`config.mk`:
```
export PLATFORM = asap7
export DESIGN_NAME = rxnum_flat
export DESIGN_NICKNAME = d
export VERILOG_FILES = /design/src/rtl/rxnum_pkg.sv /design/src/rtl/rxnum_if.sv /design/src/rtl/ascii_digit.sv /design/src/rtl/rxnum.sv /design/src/flat_wrapper.sv
export SDC_FILE = /design/constraint.sdc
export NUM_CORES = 1
export LEC_CHECK = 0
export CAP_MARGIN = 20
export CELL_PAD_IN_SITES_DETAIL_PLACEMENT = 1
export CELL_PAD_IN_SITES_GLOBAL_PLACEMENT = 1
export CORE_AREA = 1 1 8.8 9
export CORNER = BC
export CTS_CLUSTER_SIZE = 8
export DETAILED_ROUTE_END_ITERATION = 10
export DIE_AREA = 0 0 9.8 10
export DONT_BUFFER_PORTS = 1
export GPL_TIMING_DRIVEN = 0
export MAX_ROUTING_LAYER = M5
export PLACE_DENSITY = 0.9
export SLEW_MARGIN = 20
export SYNTH_ARGS = -nofsm -noshare
export SYNTH_HDL_FRONTEND = slang
export SYNTH_SLANG_ARGS = --single-unit
```
`constraint.sdc`:
```
# times in ps, capacitances in fF
create_clock -name i_clk -period 714 [get_ports i_clk]
set_clock_uncertainty 20 [all_clocks]
set_input_delay 35.7 -clock i_clk [delete_from_list [all_inputs] [get_ports i_clk]]
set_output_delay 35.7 -clock i_clk [all_outputs]
set_load 10 [all_outputs]
```
`src/rtl/rxnum_pkg.sv`:
```
// Shared ASCII constants and parser state encodings (rxnum, txnum).
// Latency: n/a (declarations only).
// Backpressure: n/a.
package rxnum_pkg;

    localparam logic [7:0] CH_NL    = 8'h0A;
    localparam logic [7:0] CH_CR    = 8'h0D;
    localparam logic [7:0] CH_SPACE = 8'h20;
    localparam logic [7:0] CH_PLUS  = 8'h2B;
    localparam logic [7:0] CH_MINUS = 8'h2D;
    localparam logic [7:0] CH_0     = 8'h30;
    localparam logic [7:0] CH_A     = 8'h41;
    localparam logic [7:0] CH_a     = 8'h61;

    // One-hot so o_busy and per-state decode are single-bit tests.
    typedef enum logic [2:0] {
        ST_IDLE    = 3'b001,
        ST_NUM     = 3'b010,
        ST_DISCARD = 3'b100
    } rx_state_t;

    // Only binary, decimal and hex are supported digit bases.
    function automatic logic radix_legal(input logic [4:0] radix);
        return (radix == 5'd2) || (radix == 5'd10) || (radix == 5'd16);
    endfunction

endpackage

```
`src/rtl/rxnum_if.sv`:
```
// Byte-in / number-out bundle between the uart rx byte stage and rxnum.
// Latency: n/a (wires only).
// Backpressure: none; the byte strobe is fire-and-forget.
interface rxnum_if #(
    parameter int SIZE = 8
);
    logic [7:0]      i_byte;
    logic            i_byte_valid;
    logic [SIZE-1:0] o_data;
    logic            o_valid;
    logic            o_err;
    logic            o_busy;

    modport master (
        output i_byte, i_byte_valid,
        input  o_data, o_valid, o_err, o_busy
    );

    modport slave (
        input  i_byte, i_byte_valid,
        output o_data, o_valid, o_err, o_busy
    );
endinterface

```
`src/rtl/ascii_digit.sv`:
```
// Decodes one ASCII char to a digit value and flags it valid for the radix.
// Latency: combinational.
// Backpressure: none.
module ascii_digit (
    input  logic [7:0] i_char,
    input  logic [4:0] i_radix,
    output logic [3:0] o_digit,
    output logic       o_is_digit
);
    import rxnum_pkg::*;

    logic in_set;

    // '0'-'9' map straight from the low nibble; 'A'-'F'/'a'-'f' low nibble is 1..6.
    always_comb begin
        in_set  = 1'b0;
        o_digit = 4'd0;
        if (i_char >= CH_0 && i_char <= CH_0 + 8'd9) begin
            in_set  = 1'b1;
            o_digit = i_char[3:0];
        end else if ((i_char >= CH_A && i_char <= CH_A + 8'd5) ||
                     (i_char >= CH_a && i_char <= CH_a + 8'd5)) begin
            in_set  = 1'b1;
            o_digit = i_char[3:0] + 4'd9;
        end
        o_is_digit = in_set && radix_legal(i_radix) && ({1'b0, o_digit} < i_radix);
    end

endmodule

```
`src/rtl/rxnum.sv`:
```
// Rebuilds a signed SIZE-bit integer from an ASCII "[sign]digits\n" stream.
// Latency: o_valid one cycle after the '\n' strobe.
// Backpressure: none; accepts a byte every cycle, including the o_valid cycle.
module rxnum #(
    parameter int RADIX     = 10,
    parameter int SIZE      = 8,
    parameter int LSD_FIRST = 0
) (
    input  logic   i_clk,
    input  logic   i_rst_n,
    rxnum_if.slave bus
);
    import rxnum_pkg::*;

    localparam int              MW      = SIZE + 1;
    localparam int              AW      = SIZE + 6;  // holds mag*16+15 without wrap
    localparam logic [AW-1:0]   LIM_POS = AW'((64'd1 << (SIZE - 1)) - 64'd1);
    localparam logic [AW-1:0]   LIM_NEG = AW'(64'd1 << (SIZE - 1));
    localparam logic [AW-1:0]   RAD_W   = AW'(RADIX);
    localparam logic [4:0]      RAD_5   = (RADIX == 2 || RADIX == 10 || RADIX == 16) ?
                                          5'(RADIX) : 5'd0;

    rx_state_t       state_q, state_d;
    logic [SIZE:0]   mag_q, mag_d, wt_q, wt_d;
    logic            neg_q, neg_d, ovf_q, ovf_d, any_q, any_d;
    logic            emit, emit_err;
    logic            o_valid_q, o_err_q;
    logic [SIZE-1:0] o_data_q;

    logic [3:0]      digit;
    logic            is_digit;
    logic [AW-1:0]   cur_mag, cur_wt, limit, acc, wt_mul, wt_nxt;
    logic            cur_neg, cur_ovf, cur_any, acc_over;

    ascii_digit u_digit (
        .i_char     (bus.i_byte),
        .i_radix    (RAD_5),
        .o_digit    (digit),
        .o_is_digit (is_digit)
    );

    // Frame-relative accumulation: a byte seen in IDLE starts from a clean slate.
    always_comb begin
        cur_mag  = (state_q == ST_IDLE) ? '0      : AW'(mag_q);
        cur_wt   = (state_q == ST_IDLE) ? AW'(1)  : AW'(wt_q);
        cur_neg  = (state_q == ST_IDLE) ? 1'b0    : neg_q;
        cur_ovf  = (state_q == ST_IDLE) ? 1'b0    : ovf_q;
        cur_any  = (state_q == ST_IDLE) ? 1'b0    : any_q;
        limit    = cur_neg ? LIM_NEG : LIM_POS;
        acc      = (LSD_FIRST != 0) ? cur_mag + AW'(digit) * cur_wt
                                    : cur_mag * RAD_W + AW'(digit);
        acc_over = acc > limit;
        wt_mul   = cur_wt * RAD_W;
        wt_nxt   = (wt_mul > limit + AW'(1)) ? limit + AW'(1) : wt_mul;
    end

    // Next state, accumulator updates and emit decision per received byte.
    always_comb begin
        state_d  = state_q;
        mag_d    = MW'(cur_mag);
        wt_d     = MW'(cur_wt);
        neg_d    = cur_neg;
        ovf_d    = cur_ovf;
        any_d    = cur_any;
        emit     = 1'b0;
        emit_err = 1'b0;
        if (bus.i_byte_valid) begin
            unique case (state_q)
                ST_IDLE: begin
                    if (bus.i_byte == CH_MINUS) begin
                        neg_d   = 1'b1;
                        state_d = ST_NUM;
                    end else if (bus.i_byte == CH_PLUS || bus.i_byte == CH_SPACE) begin
                        state_d = ST_NUM;
                    end else if (is_digit) begin
                        mag_d   = acc_over ? MW'(cur_mag) : MW'(acc);
                        ovf_d   = acc_over;
                        wt_d    = MW'(wt_nxt);
                        any_d   = 1'b1;
                        state_d = ST_NUM;
                    end else if (bus.i_byte == CH_NL) begin
                        emit     = 1'b1;
                        emit_err = 1'b1;
                    end else if (bus.i_byte != CH_CR) begin
                        state_d = ST_DISCARD;
                    end
                end
                ST_NUM: begin
                    if (is_digit) begin
                        // Overflow is sticky and freezes mag so it can never wrap.
                        mag_d = acc_over ? MW'(cur_mag) : MW'(acc);
                        ovf_d = cur_ovf | acc_over;
                        wt_d  = MW'(wt_nxt);
                        any_d = 1'b1;
                    end else if (bus.i_byte == CH_NL) begin
                        emit     = 1'b1;
                        emit_err = ovf_q | ~any_q;
                        state_d  = ST_IDLE;
                    end else if (bus.i_byte != CH_CR) begin
                        state_d = ST_DISCARD;
                    end
                end
                ST_DISCARD: begin
                    if (bus.i_byte == CH_NL) begin
                        emit     = 1'b1;
                        emit_err = 1'b1;
                        state_d  = ST_IDLE;
                    end
                end
                default: state_d = ST_IDLE;
            endcase
        end
    end

    // State register.
    always_ff @(posedge i_clk or negedge i_rst_n) begin
        if (!i_rst_n) state_q <= ST_IDLE;
        else          state_q <= state_d;
    end

    // Accumulator registers for the frame in progress.
    always_ff @(posedge i_clk or negedge i_rst_n) begin
        if (!i_rst_n) begin
            mag_q <= '0;
            wt_q  <= MW'(1);
            neg_q <= 1'b0;
            ovf_q <= 1'b0;
            any_q <= 1'b0;
        end else begin
            mag_q <= mag_d;
            wt_q  <= wt_d;
            neg_q <= neg_d;
            ovf_q <= ovf_d;
            any_q <= any_d;
        end
    end

    // Result registers: one-cycle pulse, data held until the next frame ends.
    always_ff @(posedge i_clk or negedge i_rst_n) begin
        if (!i_rst_n) begin
            o_valid_q <= 1'b0;
            o_err_q   <= 1'b0;
            o_data_q  <= '0;
        end else begin
            o_valid_q <= emit;
            o_err_q   <= emit & emit_err;
            if (emit) o_data_q <= emit_err ? '0 : SIZE'(neg_q ? -mag_q : mag_q);
        end
    end

    assign bus.o_valid = o_valid_q;
    assign bus.o_err   = o_err_q;
    assign bus.o_data  = o_data_q;
    assign bus.o_busy  = (state_q != ST_IDLE);

endmodule
```
`src/flat_wrapper.sv`:
```
// flat-port wrapper written by rule: the top's interface ports become plain ports
module rxnum_flat import rxnum_pkg::*;
#(
    parameter int RADIX     = 10,
    parameter int SIZE      = 8,
    parameter int LSD_FIRST = 0
)
  (i_clk, i_rst_n, bus_i_byte, bus_i_byte_valid, bus_o_data, bus_o_valid, bus_o_err, bus_o_busy);
  rxnum_if #(.SIZE(SIZE)) bus_i ();
  input  logic i_clk;
  input  logic i_rst_n;
  input wire logic [$bits(bus_i.i_byte)-1:0] bus_i_byte;
  input wire logic [$bits(bus_i.i_byte_valid)-1:0] bus_i_byte_valid;
  output wire logic [$bits(bus_i.o_data)-1:0] bus_o_data;
  output wire logic [$bits(bus_i.o_valid)-1:0] bus_o_valid;
  output wire logic [$bits(bus_i.o_err)-1:0] bus_o_err;
  output wire logic [$bits(bus_i.o_busy)-1:0] bus_o_busy;
  assign bus_i.i_byte = bus_i_byte;
  assign bus_i.i_byte_valid = bus_i_byte_valid;
  assign bus_o_data = bus_i.o_data;
  assign bus_o_valid = bus_i.o_valid;
  assign bus_o_err = bus_i.o_err;
  assign bus_o_busy = bus_i.o_busy;
  rxnum #(.RADIX(RADIX), .SIZE(SIZE), .LSD_FIRST(LSD_FIRST)) u_core (.i_clk(i_clk), .i_rst_n(i_rst_n), .bus(bus_i));
endmodule
```
==> results by stage, run 1 <==
Clock network:
- The clock insertion delay at the later pin of the skew report is 37 ps.
- Clock-pin slew was measured on the worst setup and hold paths at 30 ps.
- The maximum root-to-sink buffer count is 2.
- The number of sinks handled by clock tree synthesis is 25.
- The number of buffers added to fix hold violations after cts is 8.
- The clock buffer count from CTS is 3.
- The cell sitting at the root of the clock tree is a BUFx2_ASAP7_75t_R.
- CTS built an H-tree with a depth of 1.
- TritonCTS built the clock tree.
- The post-CTS setup-driven buffer insertion count is 0.
- The number of gates resized after CTS was 0.

Place:
- The detailed-placement wirelength estimate is 478 um.
- At the end of routability-driven placement, the weighted congestion stood at 0.535.
- After detailed placement, the total cell area comes to 34.8 um2.
- The count of input and output buffers is 0.

STA:
- Timing would allow up to 2.54 GHz.
- The count of final max-slew check failures is 0.
- The slew at the pin with the worst max-slew slack is 72.9 ps.
- The hold violation count in the final report was 0.
- Setup repair after global routing left no endpoint under its margin.
- The summed negative setup slack over all endpoints is 0 ps.
- In this run the tightest slew margin relative to its limit is 77.2%.
- Of the available clock period, the critical path in the final layout requires 55.0%.
- Setup violations remaining at the end of the flow were counted as 0.
- For the finished layout, the period the worst path requires is 393 ps.

Synth:
- After synthesis, flip-flops and latches occupy 29.6% of the total area.
- The flip-flop cell with the highest count after synthesis is DFFASRHQNx1_ASAP7_75t_R.
- The number of unique standard cell types used by synthesis is 40.
- The number of synthesis warnings is 1.
- The average size of a mapped cell is 0.134 um2.
- Summing every instance area after synthesis gives 32.1 um2.
- Synthesis inferred 25 register bits.
- The share of synthesized registers carrying an async set or reset is 100%.
- The instance count of the mapped netlist is 240.
- In the post-synthesis netlist, the biggest area contributors are DFFASRHQNx1_ASAP7_75t_R, XNOR2x2_ASAP7_75t_R, OAI22x1_ASAP7_75t_R.
- The largest area contributor in the synthesized netlist is DFFASRHQNx1_ASAP7_75t_R.
- In this run the biggest area consumer among cell types represents 29.6% of the synthesized area.

Global routing:
- Entering global routing, the biggest net connects 25 pins.
- The number of global-route vias before repair came to 2268.
- The first global-routing pass estimated 1000 um of wire.
- The global routing usage summed across all routing layers is 10.1%.
- Summed over all layers, the global routing overflow is 0.

Run:
- The reported max-cap violation count is 0.

Route:
- The post-route antenna net violation count is 0.
- Dividing the detail-routed wire length by the instance count gives 1.76 um.
- The first detailed-routing pass ran for 2 iterations.
- The routed via count divided by cell count is 6.62.
- Detailed routing inserted a total of 2212 vias.
- After detailed routing, the number of remaining DRC violations is 0.
- After the first detailed-routing iteration, the DRC count stood at 61.
- The total wire length is 587 um.

Setup path:
- STA classifies the critical path endpoint as a flip-flop.
- The maximum fanout along the worst path is 8.
- The critical path launch point type is a flip-flop.
- The library cell appearing most often on the critical path is BUFx3_ASAP7_75t_R.
- The type of the worst setup path is flip-flop to flip-flop.
- The largest individual stage delay along the critical path comes from the cell DFFASRHQNx1_ASAP7_75t_R.
- The critical path goes through BUFx3 -> INVx2 -> AND3x1 -> BUFx3 -> OR2x2 -> FAx1 -> OR3x1 -> AO21x1 -> OR5x1 -> OA21x2 -> OA221x2 -> OR3x2 -> OAI22x1.
- The largest single stage delay on the critical path is 43 ps.
- The critical path data arrival time is 397 ps.
- The endpoint required time on the critical path is 718 ps.
- The critical path's top delay family is simple AND/OR/NAND/NOR gates.
- The critical path contains buffers and inverters numbering 3 combined.

Outcome:
- The flow ran to the end, and the final reports show no timing, DRC or antenna violations.

Die:
- The die height is 10 um.
- For this design the top-level I/O count stands at 22.
- The die is 9.80 um wide.
- Once the floorplan was initialized, standard cells occupied 53.0% of the core.
- The number of cell rows is 29.
- The die covers 98.0 um2.
- The core outline area is 60.5 um2.

Final layout:
- The number of filler cells placed in the layout is 447.
- The share of the core filled with cells in the final layout is 59.3%.
- The area growth from synthesis to layout is 11.8%.
- The number of nets in the layout is 289.
- With fillers left out, the area of the finished cells amounts to 35.8 um2.
- The count of antenna diodes in the layout is 0.
- The library cells used most frequently in the layout, excluding fill and tap cells, are INVx1_ASAP7_75t_R, DFFASRHQNx1_ASAP7_75t_R, TIEHIx1_ASAP7_75t_R.
- The most common cell after layout, fill and taps aside is INVx1_ASAP7_75t_R.
- The fraction of layout instances using a drive strength above 1 is 35.9%.

Power:
- In this run the static leakage power is 0.0211 uW.
- IR analysis of the VDD net gives a maximum drop of 0.862 mV.
- The ratio of total power to cell area is 4680 mW/mm2.

Hold path:
- In this run the worst hold path is classified as input port to async pin.
[area by class of cell]
class | count | area, um2 | share of cell area (%)
buffer | 18 | 1.59 | 4.43
clock buffer | 4 | 0.452 | 1.26
inverter | 32 | 1.43 | 3.99
multi-input combinational | 164 | 19.5 | 54.5
sequential | 25 | 9.48 | 26.4
tap | 58 | 1.69 | 4.72
tie | 25 | 1.09 | 3.05
timing repair buffer | 8 | 0.583 | 1.63
[cells by family after synthesis]
family | share of synthesized area, %
AOI/OAI and AO/OA | 26.8
xor gates and xnor gates | 11.6
adders and majority gates | 1.05
buffers and inverters | 9.41
DFF | 29.6
other | 0.136
and+or+nand+nor | 21.5
[report_power, final]
group / internal (uW) / switching [uW]
Clock: 15.3 / 15.7
Combinational: 29.4 / 58.9
Sequential: 45.7 / 2.57
Total: 90.3 / 77.2
[worst reg2reg max path, delay by kind of cell, from the launching register on]
family	cells	stage delay [ps]
adder cells (fa/ha/maj)	1	41
AO/OA/AOI/OAI	4	86
buffers and inverters	3	56
AND/OR/NAND/NOR	5	135
flip-flops	1	43
[state kept, by name, indices dropped and copies added (netlist names)]
name	cells
u_core.any_q	1
u_core.mag_q	9
u_core.neg_q	1
u_core.state_q	3
u_core.bus.o_data	8
u_core.bus.o_err	1
u_core.ovf_q	1
u_core.bus.o_valid	1
[through the flow]
stage	cells	setup slack (ps)	hold WS [ps]	total power [uW]
5_1_grt	334	313	0.925	173
3_5_place_dp	322	325	-2.96	136
4_1_cts	334	324	1.25	168
6_report	334	321	0.965	168
2_1_floorplan	264	342	-10.1	128
3_3_place_gp	322	325	-0.576	135
[Yosys cell counts (2+ instances only)]
cell                     instances
NOR2x1_ASAP7_75t_R               8
XNOR2x2_ASAP7_75t_R             15
AO31x2_ASAP7_75t_R               4
AOI21x1_ASAP7_75t_R              6
OR2x2_ASAP7_75t_R                7
NOR3x1_ASAP7_75t_R               3
BUFx3_ASAP7_75t_R                4
AO22x2_ASAP7_75t_R               2
AO21x1_ASAP7_75t_R              15
INVx2_ASAP7_75t_R                2
OR4x1_ASAP7_75t_R                8
OAI22x1_ASAP7_75t_R             13
AND4x1_ASAP7_75t_R               5
OR3x1_ASAP7_75t_R               10
AND3x1_ASAP7_75t_R               6
BUFx2_ASAP7_75t_R               11
OAI21x1_ASAP7_75t_R              2
INVx1_ASAP7_75t_R               30
NAND2x1_ASAP7_75t_R              8
DFFASRHQNx1_ASAP7_75t_R         25
OR5x1_ASAP7_75t_R                5
OA211x2_ASAP7_75t_R              4
XNOR2x1_ASAP7_75t_R              2
XOR2x2_ASAP7_75t_R               6
AOI211x1_ASAP7_75t_R             2
AND2x2_ASAP7_75t_R              10
OA21x2_ASAP7_75t_R              11
OR3x2_ASAP7_75t_R                2
BUFx6f_ASAP7_75t_R               3
[routing by layer]
layer / track usage (%) / vias up / routed length, um
M7: - / - / 0
M6: - / 0 / 0
M5: 1.53 / 0 / 8
M4: 1.03 / 6 / 33
M3: 19.3 / 84 / 339
M2: 15.1 / 1245 / 206
M1: - / 877 / -
[worst paths after layout]
check / slack (ps) / depth (start not counted) / start / to
setup / recovery: 321 / 13 / u_core.state_q[0] / u_core.mag_q[7]
setup reg to reg: 321 / 13 / u_core.state_q[0] / u_core.mag_q[7]
hold reg to reg: 19 / 1 / u_core.bus.o_data[3] / u_core.bus.o_data[3]
hold / removal: 1 / 4 / i_rst_n / u_core.state_q[0]
max in group asynchronous: 622 / 5 / i_rst_n / u_core.mag_q[4]
min in group i_clk: 2 / 4 / bus_i_byte[5] / u_core.any_q
Power figures use the tool's default switching activity.
==> run 2, diff against run 1 <==
Settings changed: CORE_AREA 1 1 8.8 9 to 1 1 9.5 9.7, DIE_AREA 0 0 9.8 10 to 0 0 10.5 10.7, PLACE_DENSITY 0.9 to 0.82.
Clock period 714 ps to 330 ps, I/O delays scaled along.
==> results by stage, run 2 (same netlist as run 1, synthesis figures left out) <==
Outcome:
- Result of the run: complete, but fails checks (was completed).
- The final reports fail on negative setup slack.

Place:
- The detailed-placement wirelength estimate is 462 um (was 478 um).
- The count of input and output buffers came to 0 (unchanged).
- The final RePlAce weighted congestion was 0.529 (was 0.535).
- The setup slack after placement is -45.6 ps (was 325 ps).

Global routing:
- The sum of overflow across all layers after global routing is 0 (unchanged).
- The global routing usage summed across all routing layers is 8.76% (was 10.1%).
- The first-pass GRT wire length is 1000 um (about the same).
- The number of global-route vias before repair is 2228 (was 2268).
- The maximum number of pins on one net before global-route repair was 26 (was 25).

Route:
- The total wire length is 586 um (was 587 um).
- The number of violations reported at the end of detailed-routing iteration 0 is 69 (was 61).
- The detail-routed net length per standard cell is 1.66 um (was 1.76 um).
- The post-route antenna net violation count is 0 (unchanged).
- The post-detailed-route DRC marker count is 0 (unchanged).
- The overall via count from detail_route is 2248 (was 2212).
- The number of optimization iterations in the first detailed-route pass is 2 (unchanged).
- The routed via count divided by cell count is 6.35 (was 6.62).

Clock network:
- The clock insertion delay at the later pin of the skew report is 37 ps (about the same).
- The TritonCTS clock tree is done (unchanged).
- The buffer type at the clock tree root is BUFx2_ASAP7_75t_R (unchanged).
- The number of sinks handled by clock tree synthesis was 25 (unchanged).
- The clock transition at the registers of the reported paths came to 28 ps (was 30 ps).
- The clock buffer count from CTS is 3 (unchanged).
- The H-tree depth reported by CTS was 1 (unchanged).
- The maximum root-to-sink buffer count is 2 (unchanged).

Final layout:
- Leading cell types in the layout, fill and taps excluded: INVx1_ASAP7_75t_R, BUFx2_ASAP7_75t_R, DFFASRHQNx1_ASAP7_75t_R, TIEHIx1_ASAP7_75t_R (was INVx1_ASAP7_75t_R, DFFASRHQNx1_ASAP7_75t_R, TIEHIx1_ASAP7_75t_R).
- The area growth from synthesis to layout is 17.4% (was 11.8%).
- The most common cell after layout, fill and taps aside is INVx1_ASAP7_75t_R (unchanged).
- The fraction of layout instances using a drive strength above 1 is 40.1% (was 35.9%).
- The count of antenna diodes in the layout is 0 (unchanged).
- The register with the highest flop count is u_core.mag_q (unchanged).
- The number of nets in the layout was 305 (was 289).
- The number of flip-flops in the largest register came to 9 (unchanged).

Setup path:
- The endpoint of the most critical setup path is u_core.mag_q[3] (was u_core.mag_q[7]).
- The number of buffers and inverters on the critical path came to 2 (was 3).
- The maximum cell stage delay along the critical path is 43 ps (about the same).
- The cell with the largest stage delay on the worst path is DFFASRHQNx1_ASAP7_75t_R (unchanged).
- Critical-path cell list: BUFx3 -> AO31x2 -> AO21x2 -> FAx1 -> OR3x1 -> AO21x1 -> OR5x1 -> OA21x2 -> OA221x2 -> BUFx6f -> OA33x2 -> AO22x2 (was BUFx3 -> INVx2 -> AND3x1 -> BUFx3 -> OR2x2 -> FAx1 -> OR3x1 -> AO21x1 -> OR5x1 -> OA21x2 -> OA221x2 -> OR3x2 -> OAI22x1).
- The maximum fanout along the worst path was 10 (was 8).
- The endpoint required time on the critical path was 345 ps (was 718 ps).
- The endpoint of the worst-slack reg-to-reg timing path was u_core.mag_q[3] (was u_core.mag_q[7]).
- The startpoint of the lowest-slack register-to-register path is u_core.mag_q[0] (was u_core.state_q[0]).
- The critical path launch point type was a flip-flop (unchanged).
- The reg-to-reg setup timing slack is -21 ps (was 321 ps).
- The critical path endpoint category is a flip-flop (unchanged).
- The logic depth of the worst setup path including buffers came to 12 (was 13).
- The critical path's top delay family is compound AO/OA/AOI/OAI gates (was simple AND/OR/NAND/NOR gates).
- The type of the worst setup path is flip-flop to flip-flop (unchanged).
- The critical path data arrival time was 366 ps (was 397 ps).
- The count of cells along the worst register-to-register path is 12 (was 13).
- The startpoint of the most critical setup path is u_core.mag_q[0] (was u_core.state_q[0]).

STA:
- The final period utilization came to 106% (was 55.0%).
- The hold violation count in the final report is 0 (unchanged).
- The upper clock frequency limit was 2.85 GHz (was 2.54 GHz).
- The slew at the pin with the worst max-slew slack is 79.2 ps (was 72.9 ps).
- The worst path setup slack after routing is -20.6 ps (was 321 ps).
- Unrepaired setup endpoints after global routing: true (was false).
- The count of final max-slew check failures is 0 (unchanged).
- The setup violation total in the final timing report is 9 (was 0).
- The worst-case hold slack is 1.03 ps (was 0.965 ps).
- The summed negative setup slack over all endpoints is -153 ps (was 0 ps).
- The time the worst path needs with I/O delays and setup came to 351 ps (was 393 ps).
- The normalized max-slew margin is 75.2% (was 77.2%).

Die:
- The number of cell rows was 31 (was 29).
- The width of the die was 10.5 um (was 9.80 um).
- The area enclosed by the die boundary came to 112 um2 (was 98.0 um2).
- The initial core utilization is 45.5% (was 53.0%).
- The die height is 10.7 um (was 10 um).
- The core outline area came to 70.5 um2 (was 60.5 um2).
- The total I/O pin count is 22 (unchanged).

Run:
- The reported max-cap violation count was 0 (unchanged).

Power:
- The power after layout is 370 uW (was 168 uW).
- The leakage power of the design is 0.0230 uW (was 0.0211 uW).
- The clock power share was 13.3% (was 18.5%).
- The fraction of power spent switching nets was 46.8% (was 46.1%).
- The design internal power is 197 uW (was 90.3 uW).
- The fraction of power consumed by combinational cells came to 58.1% (was 52.7%).
- The switching power is 173 uW (was 77.2 uW).
- The register share of total power was 28.6% (was 28.8%).
- The ratio of total power to cell area is 9830 mW/mm2 (was 4680 mW/mm2).
- The peak supply drop is 1.71 mV (was 0.862 mV).

Hold path:
- The class of the most critical hold timing path is input port to async pin (unchanged).
## run 2: changes by cell type in the layout (fill, tap and decap cells not counted), moves of 2 or more
cell,before,now
BUFx3_ASAP7_75t_R,4,9
BUFx6f_ASAP7_75t_R,3,6
BUFx2_ASAP7_75t_R,22,29
BUFx4f_ASAP7_75t_R,0,2
## run 2: what timing repair did
item,in CTS,in global routing
hold buffers,16,0
pin swaps,6,6
setup buffers,7,2
hold endpoints to repair,47,0
gates resized for setup,7,6
endpoints found under the setup margin,9,9
## run 2: worst min path at each step
stage | startpoint | to | slack [ps] | cells after the start
floorplan | i_rst_n | u_core.state_q[0] | -29 | 0
global placement | i_rst_n | u_core.bus.o_err | -20 | 0
detailed placement | i_rst_n | u_core.bus.o_err | -20 | 0
CTS | bus_i_byte[1] | u_core.mag_q[3] | 0.8 | 4
global route | bus_i_byte[1] | u_core.mag_q[3] | 1 | 4
finish | i_rst_n | u_core.state_q[2] | 1 | 4
## run 2: worst min-delay path: stages
cell,delay (ps)
BUFx2_ASAP7_75t_R,10
BUFx2_ASAP7_75t_R,12
BUFx2_ASAP7_75t_R,12
BUFx2_ASAP7_75t_R,36
## run 2: layout make-up
class / count / area (um2)
plain buffers: 17 / 1.68
clock buffers: 4 / 0.292
fillers: 502 / 32.9
inverters: 32 / 1.47
multi-input cells: 164 / 19.8
flip-flops and latches: 25 / 9.48
well taps: 62 / 1.81
tie cells: 25 / 1.09
repair buffers: 25 / 2.04
## run 2: power groups by stage
stage	registers (uW)	clock network [uW]	logic, uW
3_3_place_gp	107	0	187
3_5_place_dp	107	0	188
5_1_grt	107	51.9	224
2_1_floorplan	107	0	172
4_1_cts	106	49.4	215
6_report	106	49.1	215
## run 2: stage by stage
stage / utilization (%) / instance area, um2 / instances
finish: 53.4 / 37.6 / 354
floorplan: - / 33.1 / 264
detailed placement: 49.5 / 34.9 / 326
global route: 53.4 / 37.6 / 354
CTS: 52.9 / 37.3 / 353
global placement: 49.5 / 34.9 / 326
## run 2: layer usage
layer  track usage, %  vias to the layer above  wire length (um)
M7                  -                        -                 0
M6                  -                        0                 0
M5               1.68                        0                 9
M4               1.23                        6                37
M3               15.2                       75               319
M2               14.2                     1257               219
M1                  -                      910                 -
==> run 3, diff against run 2 <==
Settings changed: CORE_AREA 1 1 9.5 9.7 to 1 1 12.5 12.7, DIE_AREA 0 0 10.5 10.7 to 0 0 13.5 13.7, PLACE_DENSITY 0.82 to 0.52.
Clock period 330 ps to 450 ps, I/O delays scaled along.
==> results by stage, run 3 (same netlist as run 1, synthesis figures left out) <==
Outcome:
- Result of the run: completed (was complete, but fails checks).

Global routing:
- The global routing usage summed across all routing layers is 5.35% (was 8.76%).
- The number of global-route vias before repair came to 2081 (was 2228).
- The sum of overflow across all layers after global routing was 0 (unchanged).
- The first-pass GRT wire length is 995 um (was 1000 um).
- The maximum number of pins on one net before global-route repair is 26 (unchanged).

Hold path:
- The class of the most critical hold timing path is input port to flip-flop (was input port to async pin).
- Along the worst hold path, the cell count comes to 4.

Setup path:
- By instance count, the cell type seen most on the critical path is BUFx3_ASAP7_75t_R.
- The maximum cell stage delay along the critical path is 44 ps (was 43 ps).
- The critical path's top delay family is simple AND/OR/NAND/NOR gates (was compound AO/OA/AOI/OAI gates).
- The critical path data arrival time is 403 ps (was 366 ps).
- The cell with the largest stage delay on the worst path is FAx1_ASAP7_75t_R (was DFFASRHQNx1_ASAP7_75t_R).
- The number of buffers and inverters on the critical path came to 3 (was 2).
- The logic depth of the worst setup path including buffers is 13 (was 12).
- The critical path launch point type was a flip-flop (unchanged).
- The count of cells along the worst register-to-register path was 13 (was 12).
- The maximum fanout along the worst path is 8 (was 10).
- The endpoint required time on the critical path came to 457 ps (was 345 ps).
- The critical path endpoint category was a flip-flop (unchanged).
- Critical-path cell list: BUFx3 -> INVx2 -> AND3x1 -> BUFx3 -> OR2x2 -> FAx1 -> OR3x1 -> AO21x1 -> OR5x1 -> OA21x2 -> OA221x2 -> OR3x2 -> OAI22x1 (was BUFx3 -> AO31x2 -> AO21x2 -> FAx1 -> OR3x1 -> AO21x1 -> OR5x1 -> OA21x2 -> OA221x2 -> BUFx6f -> OA33x2 -> AO22x2).
- The type of the worst setup path was flip-flop to flip-flop (unchanged).

Clock network:
- The clock transition at the registers of the reported paths was 18 ps (was 28 ps).
- The clock buffer count from CTS was 3 (unchanged).
- The clock insertion delay at the later pin of the skew report is 40 ps (was 37 ps).
- The TritonCTS clock tree is done (unchanged).
- The buffer type at the clock tree root was BUFx4_ASAP7_75t_R (was BUFx2_ASAP7_75t_R).
- The post-CTS setup-driven buffer insertion count was 0 (was 7).
- The number of sinks handled by clock tree synthesis is 25 (unchanged).
- The maximum root-to-sink buffer count is 2 (unchanged).
- The H-tree depth reported by CTS was 1 (unchanged).
- The number of buffers added to fix hold violations after cts is 11 (was 16).
- The post-cts sizing count is 0 (was 7).

Route:
- The overall via count from detail_route came to 2128 (was 2248).
- The routed via count divided by cell count is 5.83 (was 6.35).
- The post-detailed-route DRC marker count is 0 (unchanged).
- The post-route antenna net violation count is 0 (unchanged).
- The total wire length came to 617 um (was 586 um).
- The detail-routed net length per standard cell is 1.69 um (was 1.66 um).
- The number of optimization iterations in the first detailed-route pass is 4 (was 2).
- The number of violations reported at the end of detailed-routing iteration 0 was 21 (was 69).

Place:
- The final RePlAce weighted congestion came to 0.562 (was 0.529).
- The number of instances in the placed design came to 350 (was 326).
- The detailed-placement wirelength estimate is 496 um (was 462 um).
- The count of input and output buffers came to 0 (unchanged).

STA:
- The hold violation count in the final report is 0 (unchanged).
- Unrepaired setup endpoints after global routing: false (was true).
- The slew at the pin with the worst max-slew slack is 79.7 ps (was 79.2 ps).
- The upper clock frequency limit is 2.53 GHz (was 2.85 GHz).
- The normalized max-slew margin is 75.1% (was 75.2%).
- The final period utilization was 88.0% (was 106%).
- The count of final max-slew check failures is 0 (unchanged).
- The summed negative setup slack over all endpoints is 0 ps (was -153 ps).
- The time the worst path needs with I/O delays and setup is 396 ps (was 351 ps).
- The setup violation total in the final timing report is 0 (was 9).

Die:
- The initial core utilization is 24.1% (was 45.5%).
- The width of the die is 13.5 um (was 10.5 um).
- The area enclosed by the die boundary was 185 um2 (was 112 um2).
- The number of cell rows was 43 (was 31).
- The total I/O pin count is 22 (unchanged).
- The core outline area came to 133 um2 (was 70.5 um2).
- The die height came to 13.7 um (was 10.7 um).

Final layout:
- The count of antenna diodes in the layout was 0 (unchanged).
- The most common cell after layout, fill and taps aside is INVx1_ASAP7_75t_R (unchanged).
- The fraction of layout instances using a drive strength above 1 is 36.6% (was 40.1%).
- The area taken by multi-input logic gates was 19.5 um2 (was 19.8 um2).
- The register with the highest flop count was u_core.mag_q (unchanged).
- The number of filler cells placed in the layout is 709 (was 502).
- The area growth from synthesis to layout is 14.8% (was 17.4%).
- The final standard cell count with taps included and fillers excluded came to 365 (was 354).
- The number of flip-flops in the largest register came to 9 (unchanged).
- The number of nets in the layout was 292 (was 305).
- Leading cell types in the layout, fill and taps excluded: INVx1_ASAP7_75t_R, DFFASRHQNx1_ASAP7_75t_R, TIEHIx1_ASAP7_75t_R (was INVx1_ASAP7_75t_R, BUFx2_ASAP7_75t_R, DFFASRHQNx1_ASAP7_75t_R, TIEHIx1_ASAP7_75t_R).
- The storage element area is 9.48 um2 (unchanged).

Power:
- The peak supply drop is 1.53 mV (was 1.71 mV).
- The ratio of total power to cell area came to 7080 mW/mm2 (was 9830 mW/mm2).
- The leakage power of the design came to 0.0212 uW (was 0.0230 uW).

Run:
- The reported max-cap violation count is 0 (unchanged).
-- run 3: cell types whose count changed in the layout (fill, tap and decap cells not counted), moves of 2 or more --
cell	change
BUFx2_ASAP7_75t_R	-6
BUFx4f_ASAP7_75t_R	-2
BUFx4_ASAP7_75t_R	+3
BUFx3_ASAP7_75t_R	-5
BUFx6f_ASAP7_75t_R	-3
-- run 3: area by class of cell --
type                    instances  area share [%]
multi-input cells             164            53.1
plain buffers                  18            4.32
flip-flops and latches         25            25.8
tie cells                      25            2.97
well taps                      86            6.81
inverters                      32            3.88
clock buffers                   4            1.03
repair buffers                 11            2.18
-- run 3: power by group --
| group | internal [uW] | leakage [uW] | switching, uW |
|---|---|---|---|
| clock | 19.0 | 0.000272 | 24.3 |
| sequential | 72.7 | 0.00278 | 4.01 |
| combinational | 46.9 | 0.0182 | 93.6 |
| total | 139 | 0.0212 | 122 |
-- run 3: stage by stage --
step	instance area, um2	total power [uW]	util, %	hold WS (ps)	setup WS, ps
6_report	36.8	260	27.7	2.48	54.2
5_1_grt	36.8	271	27.7	3.09	43.6
4_1_cts	36.8	263	27.7	1.68	54.4
3_5_place_dp	35.6	217	26.8	-13.9	57.3
3_3_place_gp	35.6	216	26.8	-13.9	58.4
2_1_floorplan	33.1	204	-	-23.3	85.7
-- run 3: worst paths after layout --
kind                                      startpoint                   end  slack, ps
worst min register to register  u_core.bus.o_data[5]  u_core.bus.o_data[5]         18
min in group asynchronous                    i_rst_n  u_core.bus.o_data[6]          6
max in group asynchronous                    i_rst_n     u_core.state_q[0]        363
worst min-delay path                   bus_i_byte[5]     u_core.state_q[1]          2
worst max-delay path               u_core.state_q[0]       u_core.mag_q[7]         54
worst max register to register     u_core.state_q[0]       u_core.mag_q[7]         54
-- run 3: layer usage --
layer,wire length (um),global-route usage [%],vias to the layer above
M7,0,-,-
M6,0,-,0
M5,14,1.41,0
M4,28,0.828,7
M3,293,7.95,52
M2,281,9.85,1186
M1,-,-,883
-- run 3: worst min-delay path: cells and delay by family --
kind | cells | cell delay [ps]
AO/OA/AOI/OAI | 2 | 25
AND/OR/NAND/NOR | 1 | 16
buffers and inverters | 1 | 12
